### src/rtl/reaction_judge.sv
// ---------------------------------------------------------------------------
// reaction_judge
//   Upstream stage of the Blink score accumulator. When the game controller
//   lights a target LED (LIGHT), a reaction window of WINDOW cycles opens.
//   The window closes on the first button press or when it times out. A
//   correct press is a hit and is graded by speed. A wrong press, or the
//   window running out, is a miss. START aborts everything and clears the
//   accumulator.
//
//   Optional feature (macro STREAK_EN): a 2-bit saturating hit-streak
//   counter. The 4th and later consecutive hits score one bonus point.
//
// Ports
//   clk    in   system clock, rising edge
//   RST_N  in   asynchronous active-low reset
//   START  in   one-cycle new-game pulse (highest priority)
//   LIGHT  in   one-cycle pulse: target LED lit, open a round
//   TARGET in   [1:0] index of the lit LED, sampled with LIGHT
//   BTN    in   [3:0] player buttons (synchronized, debounced, level)
//   LD     out  one-cycle accumulator load pulse
//   CLR    out  one-cycle accumulator clear pulse
//   D      out  [3:0] points to add (0 unless LD)
//   HIT    out  one-cycle pulse: correct press
//   MISS   out  one-cycle pulse: wrong press or timeout
//   BUSY   out  high while a round is open
// ---------------------------------------------------------------------------
module reaction_judge #(
  parameter int unsigned WINDOW   = 100,
  parameter int unsigned FAST_LIM = 25,
  parameter int unsigned MID_LIM  = 60
) (
  input  logic       clk,
  input  logic       RST_N,
  input  logic       START,
  input  logic       LIGHT,
  input  logic [1:0] TARGET,
  input  logic [3:0] BTN,
  output logic       LD,
  output logic       CLR,
  output logic [3:0] D,
  output logic       HIT,
  output logic       MISS,
  output logic       BUSY
);

  localparam int unsigned CW = (WINDOW > 2) ? $clog2(WINDOW) : 1;

  typedef enum logic {
    S_IDLE,
    S_OPEN
  } state_t;

  state_t          r_state;
  state_t          w_state_nx;
  logic [CW-1:0]   r_count;
  logic [1:0]      r_target;
  logic [3:0]      r_btn_q;
  logic [3:0]      w_rise;
  logic [3:0]      w_tgt_oh;
  logic            w_last;
  logic            w_ld_nx;
  logic            w_clr_nx;
  logic            w_hit_nx;
  logic            w_miss_nx;
  logic [3:0]      w_d_nx;
  logic [3:0]      w_points;

  logic            r_ld;
  logic            r_clr;
  logic [3:0]      r_d;
  logic            r_hit;
  logic            r_miss;
  logic            r_busy;

`ifdef STREAK_EN
  logic [1:0]      r_streak;
`endif

  assign w_rise   = BTN & ~r_btn_q;
  assign w_tgt_oh = 4'b0001 << r_target;
  assign w_last   = (32'(r_count) == (WINDOW - 1));

  // Speed grade for the current window position.
  always_comb begin
    w_points = 4'd1;
    if (32'(r_count) < FAST_LIM)
      w_points = 4'd3;
    else if (32'(r_count) < MID_LIM)
      w_points = 4'd2;
  end

  // State register, plus the registered outputs and round bookkeeping.
  always_ff @(posedge clk or negedge RST_N) begin
    if (!RST_N) begin
      r_state  <= S_IDLE;
      r_count  <= '0;
      r_target <= '0;
      r_btn_q  <= '1;  // buttons held through reset are not presses
      r_ld     <= 1'b0;
      r_clr    <= 1'b0;
      r_d      <= '0;
      r_hit    <= 1'b0;
      r_miss   <= 1'b0;
      r_busy   <= 1'b0;
    end else begin
      r_state  <= w_state_nx;
      r_btn_q  <= BTN;
      r_ld     <= w_ld_nx;
      r_clr    <= w_clr_nx;
      r_d      <= w_d_nx;
      r_hit    <= w_hit_nx;
      r_miss   <= w_miss_nx;
      r_busy   <= (w_state_nx == S_OPEN);
      if (!START && r_state == S_IDLE && LIGHT) begin
        r_target <= TARGET;
        r_count  <= '0;
      end else if (r_state == S_OPEN) begin
        r_count  <= r_count + 1'b1;
      end
    end
  end

`ifdef STREAK_EN
  always_ff @(posedge clk or negedge RST_N) begin
    if (!RST_N)
      r_streak <= '0;
    else if (w_clr_nx || w_miss_nx)
      r_streak <= '0;
    else if (w_hit_nx && r_streak != 2'd3)
      r_streak <= r_streak + 1'b1;
  end
`endif

  // Next-state logic.
  always_comb begin
    w_state_nx = r_state;
    if (START) begin
      w_state_nx = S_IDLE;
    end else begin
      case (r_state)
        S_IDLE: if (LIGHT) w_state_nx = S_OPEN;
        S_OPEN: if (w_rise != '0 || w_last) w_state_nx = S_IDLE;
        default: w_state_nx = S_IDLE;
      endcase
    end
  end

  // Output decisions, registered above so they appear one cycle later.
  // A press on the last window cycle is checked before the timeout.
  always_comb begin
    w_ld_nx   = 1'b0;
    w_clr_nx  = 1'b0;
    w_hit_nx  = 1'b0;
    w_miss_nx = 1'b0;
    w_d_nx    = '0;
    if (START) begin
      w_clr_nx = 1'b1;
    end else if (r_state == S_OPEN) begin
      if (w_rise == w_tgt_oh) begin
        w_hit_nx = 1'b1;
        w_ld_nx  = 1'b1;
`ifdef STREAK_EN
        w_d_nx   = (r_streak == 2'd3) ? w_points + 4'd1 : w_points;
`else
        w_d_nx   = w_points;
`endif
      end else if (w_rise != '0) begin
        w_miss_nx = 1'b1;
      end else if (w_last) begin
        w_miss_nx = 1'b1;
      end
    end
  end

  assign LD   = r_ld;
  assign CLR  = r_clr;
  assign D    = r_d;
  assign HIT  = r_hit;
  assign MISS = r_miss;
  assign BUSY = r_busy;

endmodule

### config.mk
export PLATFORM = asap7
export DESIGN_NAME = reaction_judge
export DESIGN_NICKNAME = d
export VERILOG_FILES = /design/src/rtl/reaction_judge.sv
export SDC_FILE = /design/constraint.sdc
export NUM_CORES = 1
export LEC_CHECK = 0
export BUFFER_PORTS_ARGS = -buffer_cell BUFx4_ASAP7_75t_R
export CAP_MARGIN = 20
export CORE_MARGIN = 1.2
export CORE_UTILIZATION = 25
export CORNER = TC
export CTS_CLUSTER_SIZE = 40
export DETAILED_ROUTE_END_ITERATION = 8
export GPL_TIMING_DRIVEN = 0
export MAX_ROUTING_LAYER = M5
export PLACE_DENSITY_LB_ADDON = 0.08
export SETUP_SLACK_MARGIN = 20.0
export SLEW_MARGIN = 20
export SYNTH_ARGS = -nofsm -noshare
export SYNTH_HDL_FRONTEND = slang
export SYNTH_SLANG_ARGS = --single-unit
export TNS_END_PERCENT = 1
### constraint.sdc
# times in ps, capacitances in fF
create_clock -name clk -period 270 [get_ports clk]
set_clock_uncertainty 20 [all_clocks]
set_input_delay 40.5 -clock clk [delete_from_list [all_inputs] [get_ports clk]]
set_output_delay 40.5 -clock clk [all_outputs]
set_load 2 [all_outputs]
==> tab_implementation.tex, run 1 <==
\begin{tabular}{lr}
\hline
Metric & Value \\
\hline
\multicolumn{2}{l}{\textbf{Run status}} \\
Run status & finished clean \\
\multicolumn{2}{l}{\textbf{Final layout}} \\
Antenna diode instance count & 0 \\
Layout-stage area growth over the synthesis result & 42.8\% \\
Post-layout nets & 161 \\
Most frequent cells in the layout & BUFx2\_ASAP7\_75t\_R (21), DFFASRHQNx1\_ASAP7\_75t\_R (19), TIEHIx1\_ASAP7\_75t\_R (19), BUFx4\_ASAP7\_75t\_R (16), INVx1\_ASAP7\_75t\_R (15) \\
Share of layout cells above drive strength 1 & 0.400 \\
Commonest non-fill, non-tap cell in the layout & BUFx2\_ASAP7\_75t\_R \\
Fill cell count & 272 \\
Cell area after layout & 19.1 um2 \\
\multicolumn{2}{l}{\textbf{Setup path}} \\
Ordered list of cells on the worst path & BUFx6f > OR4x1 > OR3x1 > NAND2x1 > AND3x2 \\
Critical Path Start Type & flip-flop \\
Required time of the critical path & 283 ps \\
Data arrival, critical path & 260 ps \\
Maximum net fanout on the critical path & 8 \\
Worst-case reg-to-reg path depth & 5 \\
Critical path capture point type & flip-flop \\
Register-to-Register Setup Slack & 23 ps \\
Worst Setup Path Type & reg -> reg \\
Startpoint of the lowest-slack register-to-register path & r\_count[0]\$\_DFFE\_PN0P\_ \\
Slowest cell on the critical path & DFFASRHQNx1\_ASAP7\_75t\_R \\
Sum of buffers and inverters on the critical path & 1 \\
Crit Reg-Reg Endpoint & r\_count[5]\$\_DFFE\_PN0P\_ \\
Largest incremental delay on the critical path & 65 ps \\
Family with the most delay on the worst path & simple AND/OR/NAND/NOR gates \\
\multicolumn{2}{l}{\textbf{Timing}} \\
Max-Slew Margin vs Limit & 0.705 \\
Transition time at the pin with the least slew margin & 94.4 ps \\
Max Fclk & 4050 MHz \\
Final number of setup-violating endpoints & 0 \\
Post-Route Setup TNS & 0 ps \\
RSZ-0062 raised after global routing & true \\
Ratio of final minimum period to clock period & 0.914 \\
Number of max-slew violations in the final report & 0 \\
Count of final hold-check violations & 0 \\
Post-route minimum period & 247 ps \\
\multicolumn{2}{l}{\textbf{Floorplan}} \\
Core Rows & 26 \\
Die width & 9.72 um \\
Vert. Die Dim & 9.72 um \\
Core outline area & 50.8 um2 \\
Top Ports & 19 \\
Initial cell density of the core & 0.263 \\
Die Area & 94.4 um2 \\
\multicolumn{2}{l}{\textbf{Synth}} \\
Distinct cells, synth & 26 \\
Flip-flop and latch count after synthesis & 19 \\
Yosys warning total & 1 \\
Arithmetic-cell share of the synthesized area counting full adders, half adders and majority gates & 0 \\
Synthesized area divided by synthesized cell count & 0.145 um2 \\
Gate count after technology mapping & 92 \\
Synthesized-area fraction occupied by xor and xnor cells & 0.0120 \\
Sequential-to-total area share from yosys stat & 0.538 \\
Simple-gate share of the synthesized area & 0.203 \\
Post-synthesis compound-gate area fraction & 0.154 \\
Synthesized cell area & 13.4 um2 \\
Dominant combinational cell family by area after synthesis & simple AND/OR/NAND/NOR gates \\
\multicolumn{2}{l}{\textbf{Route}} \\
Number of vias in the routed layout & 952 \\
DRC marker count from the first detailed-route iteration & 17 \\
Pre-antenna DRT Iters & 2 \\
Post-DRT Antenna Nets & 0 \\
Sum of routed wire segments on M2 & 106 um \\
Routed wire length & 236 um \\
M3 routed wirelength & 108 um \\
M4 wirelength from detailed routing & 10 um \\
Number of vias per cell & 4.71 \\
Average wire length per cell after detail routing & 1.17 um \\
DRC violation count after routing & 0 \\
\multicolumn{2}{l}{\textbf{Worst hold path}} \\
Min-Delay Path Class & in -> reg \\
Hold Crit Start & BTN[1] \\
Worst hold endpoint & r\_btn\_q[1]\$\_DFF\_PN1\_ \\
Number of cells on the worst hold path & 3 \\
\multicolumn{2}{l}{\textbf{Power}} \\
Power density over the cells & 8820 nW/um2 \\
Worst vdd rail ir drop & 1.54 mV \\
Standby leakage power & 13.5 nW \\
\multicolumn{2}{l}{\textbf{Clock network}} \\
Inserted Clock Buffers & 3 \\
Clock root buffer & BUFx2\_ASAP7\_75t\_R \\
CTS tree & built \\
Post-CTS clock slew at the launch and capture registers of the worst setup and hold paths & 32 ps \\
Sinks on Clock Net & 19 \\
Insertion delay to the later sink of the worst-skew pair & 46 ps \\
Deepest level of the CTS H-tree & 1 \\
Max clock buf depth & 2 \\
\multicolumn{2}{l}{\textbf{Run}} \\
Max cap viols & 0 \\
\multicolumn{2}{l}{\textbf{Global route}} \\
Global-route wire length before repair & 396 um \\
Total congestion overflow & 0 \\
Pin count of the biggest net entering global routing & 20 \\
Global-route usage over all layers & 0.0419 \\
Via count of the first global-routing pass & 908 \\
\multicolumn{2}{l}{\textbf{Placement}} \\
Placed instance area & 17.4 um2 \\
Buffers added on ports & 16 \\
DP HPWL & 179 um \\
Placer's final routability congestion estimate & 0.502 \\
\hline
\end{tabular}
[metal layers]
metal  share of wire  global-route usage
M5             0.047              0.0178
M4             0.042              0.0101
M6                 0                   -
M2              0.45              0.0744
M7                 0                   -
M3              0.46              0.0562
[synth_stat cells]
cell	number	area, um2
NAND2x1_ASAP7_75t_R	7	0.612
TIEHIx1_ASAP7_75t_R	1	0.0437
OA21x2_ASAP7_75t_R	5	0.510
XOR2x2_ASAP7_75t_R	1	0.160
AO32x1_ASAP7_75t_R	1	0.117
AND2x2_ASAP7_75t_R	5	0.437
AND4x1_ASAP7_75t_R	1	0.102
TIELOx1_ASAP7_75t_R	1	0.0437
OR4x1_ASAP7_75t_R	3	0.306
INVx1_ASAP7_75t_R	15	0.656
OR3x1_ASAP7_75t_R	5	0.437
AO22x1_ASAP7_75t_R	2	0.262
AOI211x1_ASAP7_75t_R	1	0.175
AND3x2_ASAP7_75t_R	2	0.204
OA211x2_ASAP7_75t_R	1	0.117
INVx2_ASAP7_75t_R	1	0.0583
DFFASRHQNx1_ASAP7_75t_R	19	7.20
BUFx6f_ASAP7_75t_R	1	0.146
AND3x1_ASAP7_75t_R	4	0.350
BUFx3_ASAP7_75t_R	1	0.0875
AO21x1_ASAP7_75t_R	7	0.612
AOI22x1_ASAP7_75t_R	1	0.146
BUFx2_ASAP7_75t_R	3	0.219
OR2x2_ASAP7_75t_R	1	0.0875
NOR2x1_ASAP7_75t_R	2	0.175
OAI21x1_ASAP7_75t_R	1	0.117
[power by group]
part           switching [mW]  internal, mW
registers             0.00692        0.0678
logic                  0.0236        0.0302
clock network          0.0248        0.0151
total                  0.0553         0.113
[sequential cells by signal, summed over array words and instances, names as in the netlist]
register / cells
D: 2
r_btn_q: 4
r_target: 2
MISS: 1
HIT: 1
r_count: 7
CLR: 1
BUSY: 1
[final cells by class]
class | instances | area, um2 | area share
Timing Repair Buffer | 35 | 3.09 | 0.162
Sequential cell | 19 | 7.20 | 0.377
Tie cell | 21 | 0.919 | 0.0481
Clock buffer | 4 | 0.292 | 0.0153
Buffer | 5 | 0.452 | 0.0236
Inverter | 16 | 0.714 | 0.0374
Tap cell | 52 | 1.52 | 0.0793
Multi-Input combinational cell | 50 | 4.93 | 0.258
[worst reg2reg max path, stage by stage (launching register included)]
cell	delay, ps
DFFASRHQNx1_ASAP7_75t_R	65
BUFx6f_ASAP7_75t_R	25
OR4x1_ASAP7_75t_R	44
OR3x1_ASAP7_75t_R	38
NAND2x1_ASAP7_75t_R	13
AND3x2_ASAP7_75t_R	29
[how the worst max path moves through the flow]
stage                                      start                      to  slack [ps]  cells past startpoint
after global routing      r_count[0]$_DFFE_PN0P_  r_count[5]$_DFFE_PN0P_          18                      5
after detailed placement          BUSY$_DFF_PN0_  r_count[5]$_DFFE_PN0P_          16                      4
after floorplan                   BUSY$_DFF_PN0_  r_count[5]$_DFFE_PN0P_          27                      4
final                     r_count[0]$_DFFE_PN0P_  r_count[5]$_DFFE_PN0P_          23                      5
after global placement            BUSY$_DFF_PN0_  r_count[5]$_DFFE_PN0P_          16                      4
after CTS                 r_count[2]$_DFFE_PN0P_  r_count[6]$_DFFE_PN0P_          20                      4
[timing repair]
item	CTS	global route
setup buffers	2	3
setup endpoints to repair	1	2
gates resized for setup	0	0
hold buffers	14	0
hold endpoints to repair	26	0
[stage by stage]
stage / power (mW) / util / setup slack [ps] / std cells / hold slack [ps]
after floorplan: 0.110 / - / 27.2 / 111 / -6.17
after global placement: 0.121 / 0.342 / 16.2 / 179 / 31.4
after detailed placement: 0.121 / 0.342 / 15.9 / 179 / 31.6
after CTS: 0.169 / 0.371 / 20.1 / 199 / 11.6
after global routing: 0.176 / 0.376 / 18.4 / 202 / 9.84
final: 0.168 / 0.376 / 23.2 / 202 / 14.0
[cells by family after synthesis]
logic type,after synthesis
simple gates,30
buf+inv,21
compound gates,19
flops,19
other cells,2
xor+xnor,1
Note: power is estimated with default switching activity, not from simulation.
==> run 2, diff against run 1 <==
--- a/config.mk
+++ b/config.mk
@@ -7,6 +7,7 @@
 export LEC_CHECK = 0
 export BUFFER_PORTS_ARGS = -buffer_cell BUFx4_ASAP7_75t_R
 export CAP_MARGIN = 20
+export CORE_ASPECT_RATIO = 0.8
 export CORE_MARGIN = 1.2
 export CORE_UTILIZATION = 25
 export CORNER = TC
==> tab_implementation.tex, run 2 (same netlist as run 1, synthesis figures left out) <==
\begin{tabular}{lr}
\hline
Metric & Value \\
\hline
\multicolumn{2}{l}{\textbf{Power}} \\
Worst vdd rail ir drop & 2.55 mV \\
Power density over the cells & 9050 nW/um2 \\
Standby leakage power & 13.5 nW \\
\multicolumn{2}{l}{\textbf{Setup path}} \\
Required time of the critical path & 279 ps \\
First element of the critical path & r\_count[0]\$\_DFFE\_PN0P\_ \\
Startpoint of the lowest-slack register-to-register path & r\_count[0]\$\_DFFE\_PN0P\_ \\
Worst Setup Path Type & reg -> reg \\
Sum of buffers and inverters on the critical path & 1 \\
Critical Path Start Type & flip-flop \\
Critical path capture point type & flip-flop \\
Slowest cell on the critical path & DFFASRHQNx1\_ASAP7\_75t\_R \\
Data arrival, critical path & 259 ps \\
Family with the most delay on the worst path & simple AND/OR/NAND/NOR gates \\
Maximum net fanout on the critical path & 4 \\
Largest incremental delay on the critical path & 65 ps \\
Ordered list of cells on the worst path & BUFx6f > OR4x1 > OR3x1 > NAND2x1 > AND3x2 \\
\multicolumn{2}{l}{\textbf{Final layout}} \\
Layout-stage area growth over the synthesis result & 42.2\% \\
Share of layout cells above drive strength 1 & 0.404 \\
Most frequent cells in the layout & BUFx2\_ASAP7\_75t\_R (21), DFFASRHQNx1\_ASAP7\_75t\_R (19), TIEHIx1\_ASAP7\_75t\_R (19), BUFx4\_ASAP7\_75t\_R (16), INVx1\_ASAP7\_75t\_R (15) \\
Largest registers & r\_count: 7 flops, r\_btn\_q: 4 flops \\
Share of the core filled with cells in the final layout & 0.378 \\
Register name with the most flops & r\_count \\
Post-layout nets & 162 \\
Max FFs per register & 7 \\
Commonest non-fill, non-tap cell in the layout & BUFx2\_ASAP7\_75t\_R \\
Antenna diode instance count & 0 \\
\multicolumn{2}{l}{\textbf{Placement}} \\
DP HPWL & 185 um \\
Buffers added on ports & 16 \\
Worst slack at placement & 15.7 ps \\
Placer's final routability congestion estimate & 0.564 \\
\multicolumn{2}{l}{\textbf{Floorplan}} \\
Top Ports & 19 \\
Core Rows & 23 \\
Initial cell density of the core & 0.266 \\
Die width & 10.6 um \\
Die Area & 94.6 um2 \\
Vert. Die Dim & 8.94 um \\
Core outline area & 50.3 um2 \\
\multicolumn{2}{l}{\textbf{Route}} \\
Average wire length per cell after detail routing & 1.23 um \\
Number of vias in the routed layout & 961 \\
Routed wire length & 243 um \\
DRC marker count from the first detailed-route iteration & 7 \\
Number of vias per cell & 4.88 \\
DRC violation count after routing & 0 \\
Pre-antenna DRT Iters & 2 \\
Post-DRT Antenna Nets & 0 \\
\multicolumn{2}{l}{\textbf{Clock network}} \\
Clock root buffer & BUFx2\_ASAP7\_75t\_R \\
Deepest level of the CTS H-tree & 1 \\
Sinks on Clock Net & 19 \\
Insertion delay to the later sink of the worst-skew pair & 45 ps \\
CTS tree & built \\
Post-CTS clock slew at the launch and capture registers of the worst setup and hold paths & 32 ps \\
Max clock buf depth & 2 \\
Inserted Clock Buffers & 3 \\
Count of cells resized by post-cts repair & 0 \\
\multicolumn{2}{l}{\textbf{Global route}} \\
Global-route usage over all layers & 0.0446 \\
Global-route wire length before repair & 406 um \\
Pin count of the biggest net entering global routing & 20 \\
Via count of the first global-routing pass & 889 \\
Total congestion overflow & 0 \\
\multicolumn{2}{l}{\textbf{Timing}} \\
Number of max-slew violations in the final report & 0 \\
Count of final hold-check violations & 0 \\
Post-route minimum period & 249 ps \\
Ratio of final minimum period to clock period & 0.924 \\
Final number of setup-violating endpoints & 0 \\
Max Fclk & 4010 MHz \\
Final setup slack of the worst path & 20.6 ps \\
Transition time at the pin with the least slew margin & 91.5 ps \\
RSZ-0062 raised after global routing & true \\
Post-Route Setup TNS & 0 ps \\
Max-Slew Margin vs Limit & 0.714 \\
\multicolumn{2}{l}{\textbf{Run status}} \\
Run status & finished clean \\
\multicolumn{2}{l}{\textbf{Run}} \\
Max cap viols & 0 \\
\multicolumn{2}{l}{\textbf{Worst hold path}} \\
Hold Crit Start & BTN[2] \\
Min-Delay Path Class & in -> reg \\
\hline
\end{tabular}
run 2: layer usage:
metal  GRT usage  share of wire  wire [um]  vias to the layer above
M4        0.0167          0.058         14                       13
M2        0.0782           0.47        114                      517
M1             -              -          -                      394
M3        0.0608           0.44        106                       37
M6             -              0          0                        0
M7             -              0          0                        -
M5        0.0128          0.037          9                        0
run 2: through the flow:
stage	hold slack (ps)	power (mW)	instance area, um2	std cells
4_1_cts	12.3	0.174	18.9	196
5_1_grt	9.90	0.180	19.0	197
6_report	13.6	0.172	19.0	197
3_5_place_dp	31.3	0.122	17.2	173
2_1_floorplan	-6.17	0.110	14.2	111
3_3_place_gp	31.4	0.121	17.2	173
run 2: timing repair:
item | 4_1_cts | 5_1_grt
hold buffers | 14 | 0
hold endpoints to repair | 26 | 0
pin swaps | 2 | 2
cloned | 0 | 0
setup buffers | 5 | 1
setup endpoints to repair | 1 | 2
run 2: where the power goes:
part / internal (mW) / switching, mW / total [mW]
Combinational: 0.0333 / 0.0238 / 0.0571
Clock: 0.0152 / 0.0247 / 0.0398
Sequential: 0.0678 / 0.00737 / 0.0752
run 2: final timing paths:
kind                                     endpoint  slack, ps  depth (start not counted)
hold / removal               r_btn_q[2]$_DFF_PN1_         14                          3
min in group asynchronous  r_count[0]$_DFFE_PN0P_         17                          3
setup reg to reg           r_count[5]$_DFFE_PN0P_         21                          5
setup / recovery           r_count[5]$_DFFE_PN0P_         21                          5
max in group asynchronous    r_btn_q[0]$_DFF_PN1_        160                          3
hold reg to reg                    D[1]$_DFF_PN0_         52                          1
run 2: area by class of cell:
class,count,area (um2)
Buffer,5,0.452
Clock buffer,4,0.292
Fill cell,273,31.3
Inverter,16,0.714
Multi-Input combinational cell,50,4.93
Sequential cell,19,7.20
Tap cell,46,1.34
Tie cell,21,0.919
Timing Repair Buffer,36,3.18
run 2: worst register-to-register path, stage by stage (launching register included):
cell and delay, ps:
DFFASRHQNx1_ASAP7_75t_R 65, BUFx6f_ASAP7_75t_R 23, OR4x1_ASAP7_75t_R 44, OR3x1_ASAP7_75t_R 39, NAND2x1_ASAP7_75t_R 13, AND3x2_ASAP7_75t_R 29
==> run 3, diff against run 2 <==
--- a/config.mk
+++ b/config.mk
@@ -15,7 +15,6 @@
 export DETAILED_ROUTE_END_ITERATION = 8
 export GPL_TIMING_DRIVEN = 0
 export MAX_ROUTING_LAYER = M5
-export PLACE_DENSITY_LB_ADDON = 0.08
 export SETUP_SLACK_MARGIN = 20.0
 export SLEW_MARGIN = 20
 export SYNTH_ARGS = -nofsm -noshare
==> tab_implementation.tex, run 3 (same netlist as run 1, synthesis figures left out) <==
\begin{tabular}{lr}
\hline
Metric & Value \\
\hline
\multicolumn{2}{l}{\textbf{Final layout}} \\
Cell area after layout & 18.8 um2 \\
Layout-stage area growth over the synthesis result & 40.2\% \\
Max FFs per register & 7 \\
Post-layout nets & 159 \\
Share of the core filled with cells in the final layout & 0.373 \\
Register name with the most flops & r\_count \\
Antenna diode instance count & 0 \\
Share of layout cells above drive strength 1 & 0.392 \\
Fill cell count & 257 \\
Largest registers & r\_count: 7 flops, r\_btn\_q: 4 flops \\
Commonest non-fill, non-tap cell in the layout & BUFx2\_ASAP7\_75t\_R \\
Most frequent cells in the layout & BUFx2\_ASAP7\_75t\_R (21), DFFASRHQNx1\_ASAP7\_75t\_R (19), TIEHIx1\_ASAP7\_75t\_R (19), BUFx4\_ASAP7\_75t\_R (16), INVx1\_ASAP7\_75t\_R (15) \\
\multicolumn{2}{l}{\textbf{Global route}} \\
Global-route usage over all layers & 0.0420 \\
Via count of the first global-routing pass & 970 \\
Global-route wire length before repair & 398 um \\
Pin count of the biggest net entering global routing & 20 \\
Total congestion overflow & 0 \\
\multicolumn{2}{l}{\textbf{Power}} \\
Power spent charging and discharging nets & 0.0559 mW \\
Relative contribution of the clock network to total power & 0.239 \\
Switching power as a share of total power & 0.332 \\
Power density over the cells & 8980 nW/um2 \\
Sequential group share of total power & 0.451 \\
Combinational Power Share & 0.311 \\
Standby leakage power & 13.1 nW \\
Worst vdd rail ir drop & 1.99 mV \\
Design internal power & 0.113 mW \\
Overall power of the completed layout & 0.169 mW \\
\multicolumn{2}{l}{\textbf{Floorplan}} \\
Core outline area & 50.3 um2 \\
Vert. Die Dim & 8.94 um \\
Die Area & 94.6 um2 \\
Die width & 10.6 um \\
Top Ports & 19 \\
Core Rows & 23 \\
Initial cell density of the core & 0.266 \\
\multicolumn{2}{l}{\textbf{Clock network}} \\
Max clock buf depth & 2 \\
Clock root buffer & BUFx2\_ASAP7\_75t\_R \\
Deepest level of the CTS H-tree & 1 \\
Count of cells resized by post-cts repair & 0 \\
CTS tree & built \\
Sinks on Clock Net & 19 \\
Inserted Clock Buffers & 3 \\
Post-CTS clock slew at the launch and capture registers of the worst setup and hold paths & 33 ps \\
Insertion delay to the later sink of the worst-skew pair & 46 ps \\
\multicolumn{2}{l}{\textbf{Worst hold path}} \\
Hold Crit Start & BTN[1] \\
Worst hold endpoint & r\_btn\_q[1]\$\_DFF\_PN1\_ \\
Min-Delay Path Class & in -> reg \\
Number of cells on the worst hold path & 3 \\
\multicolumn{2}{l}{\textbf{Run status}} \\
Run status & finished clean \\
\multicolumn{2}{l}{\textbf{Placement}} \\
Placed instance area & 17.2 um2 \\
Buffers added on ports & 16 \\
DP HPWL & 177 um \\
Placer's final routability congestion estimate & 0.595 \\
\multicolumn{2}{l}{\textbf{Route}} \\
Number of vias in the routed layout & 945 \\
Pre-antenna DRT Iters & 2 \\
DRC marker count from the first detailed-route iteration & 22 \\
DRC violation count after routing & 0 \\
Number of vias per cell & 4.87 \\
Post-DRT Antenna Nets & 0 \\
Routed wire length & 234 um \\
Average wire length per cell after detail routing & 1.21 um \\
\multicolumn{2}{l}{\textbf{Setup path}} \\
Register-to-Register Setup Slack & 18 ps \\
Crit Reg-Reg Endpoint & r\_count[5]\$\_DFFE\_PN0P\_ \\
Critical path capture point type & flip-flop \\
Startpoint of the lowest-slack register-to-register path & BUSY\$\_DFF\_PN0\_ \\
Worst-case reg-to-reg path depth & 4 \\
Required time of the critical path & 279 ps \\
Worst Setup Path Type & reg -> reg \\
Data arrival, critical path & 261 ps \\
Maximum net fanout on the critical path & 5 \\
Critical Path Start Type & flip-flop \\
\multicolumn{2}{l}{\textbf{Run}} \\
Max cap viols & 0 \\
\multicolumn{2}{l}{\textbf{Timing}} \\
Ratio of final minimum period to clock period & 0.932 \\
Final number of setup-violating endpoints & 0 \\
Count of final hold-check violations & 0 \\
Post-Route Setup TNS & 0 ps \\
Transition time at the pin with the least slew margin & 88.6 ps \\
Number of max-slew violations in the final report & 0 \\
Max Fclk & 3980 MHz \\
Post-route minimum period & 252 ps \\
RSZ-0062 raised after global routing & true \\
Max-Slew Margin vs Limit & 0.723 \\
\hline
\end{tabular}
[run 3: cell count changes in the layout (fill, tap and decap cells not counted)]
cell / change
BUFx3_ASAP7_75t_R: -3
[run 3: stage by stage]
step	instances	hold WS (ps)	setup slack [ps]
final	194	12.6	18.5
after CTS	194	12.8	18.7
after global placement	173	30.6	18.0
after detailed placement	173	31.1	14.9
after global routing	194	11.5	11.8
after floorplan	111	-6.17	27.2
[run 3: critical path, cell delays in order, from the launching register on]
cell                     delay [ps]
DFFASRHQNx1_ASAP7_75t_R          82
OR4x1_ASAP7_75t_R                52
OR3x1_ASAP7_75t_R                38
NAND2x1_ASAP7_75t_R              13
AND3x2_ASAP7_75t_R               29
[run 3: worst max-delay path by stage]
stage | from | endpoint | slack, ps | depth (start not counted)
final | BUSY$_DFF_PN0_ | r_count[5]$_DFFE_PN0P_ | 18 | 4
after global routing | BUSY$_DFF_PN0_ | r_count[5]$_DFFE_PN0P_ | 12 | 4
after CTS | BUSY$_DFF_PN0_ | r_count[5]$_DFFE_PN0P_ | 19 | 4
after detailed placement | BUSY$_DFF_PN0_ | r_count[5]$_DFFE_PN0P_ | 15 | 4
after global placement | BUSY$_DFF_PN0_ | r_count[5]$_DFFE_PN0P_ | 18 | 4
after floorplan | BUSY$_DFF_PN0_ | r_count[5]$_DFFE_PN0P_ | 27 | 4
[run 3: area by class of cell]
type                       instances  area (um2)  area share
buffer                             5       0.452      0.0241
clock buffer                       4       0.292      0.0155
inverter                          16       0.714      0.0381
multi-input combinational         50        4.93       0.263
sequential                        19        7.20       0.384
tap                               46        1.34      0.0715
tie                               21       0.919      0.0490
timing repair buffer              33        2.92       0.155
[run 3: power by group through the flow]
stage          combinational, mW  clock, mW  sequential [mW]
6_report                  0.0524     0.0402           0.0759
5_1_grt                   0.0550     0.0434           0.0767
4_1_cts                   0.0524     0.0410           0.0761
3_5_place_dp              0.0425          0           0.0793
3_3_place_gp              0.0415          0           0.0790
2_1_floorplan             0.0320          0           0.0779
[run 3: repair_timing]
action,4_1_cts,5_1_grt
cloned,0,0
hold buffers,14,0
hold endpoints to repair,26,0
setup buffers,3,0
endpoints found under the setup margin,1,1
pin swaps,2,0
[run 3: routing by layer]
metal / vias up / wire length [um] / global-route usage
M1: 388 / - / -
M4: 8 / 17 / 0.00771
M3: 39 / 108 / 0.0632
M6: 0 / 0 / -
M7: - / 0 / -
M5: 0 / 10 / 0.0169
M2: 510 / 97 / 0.0700
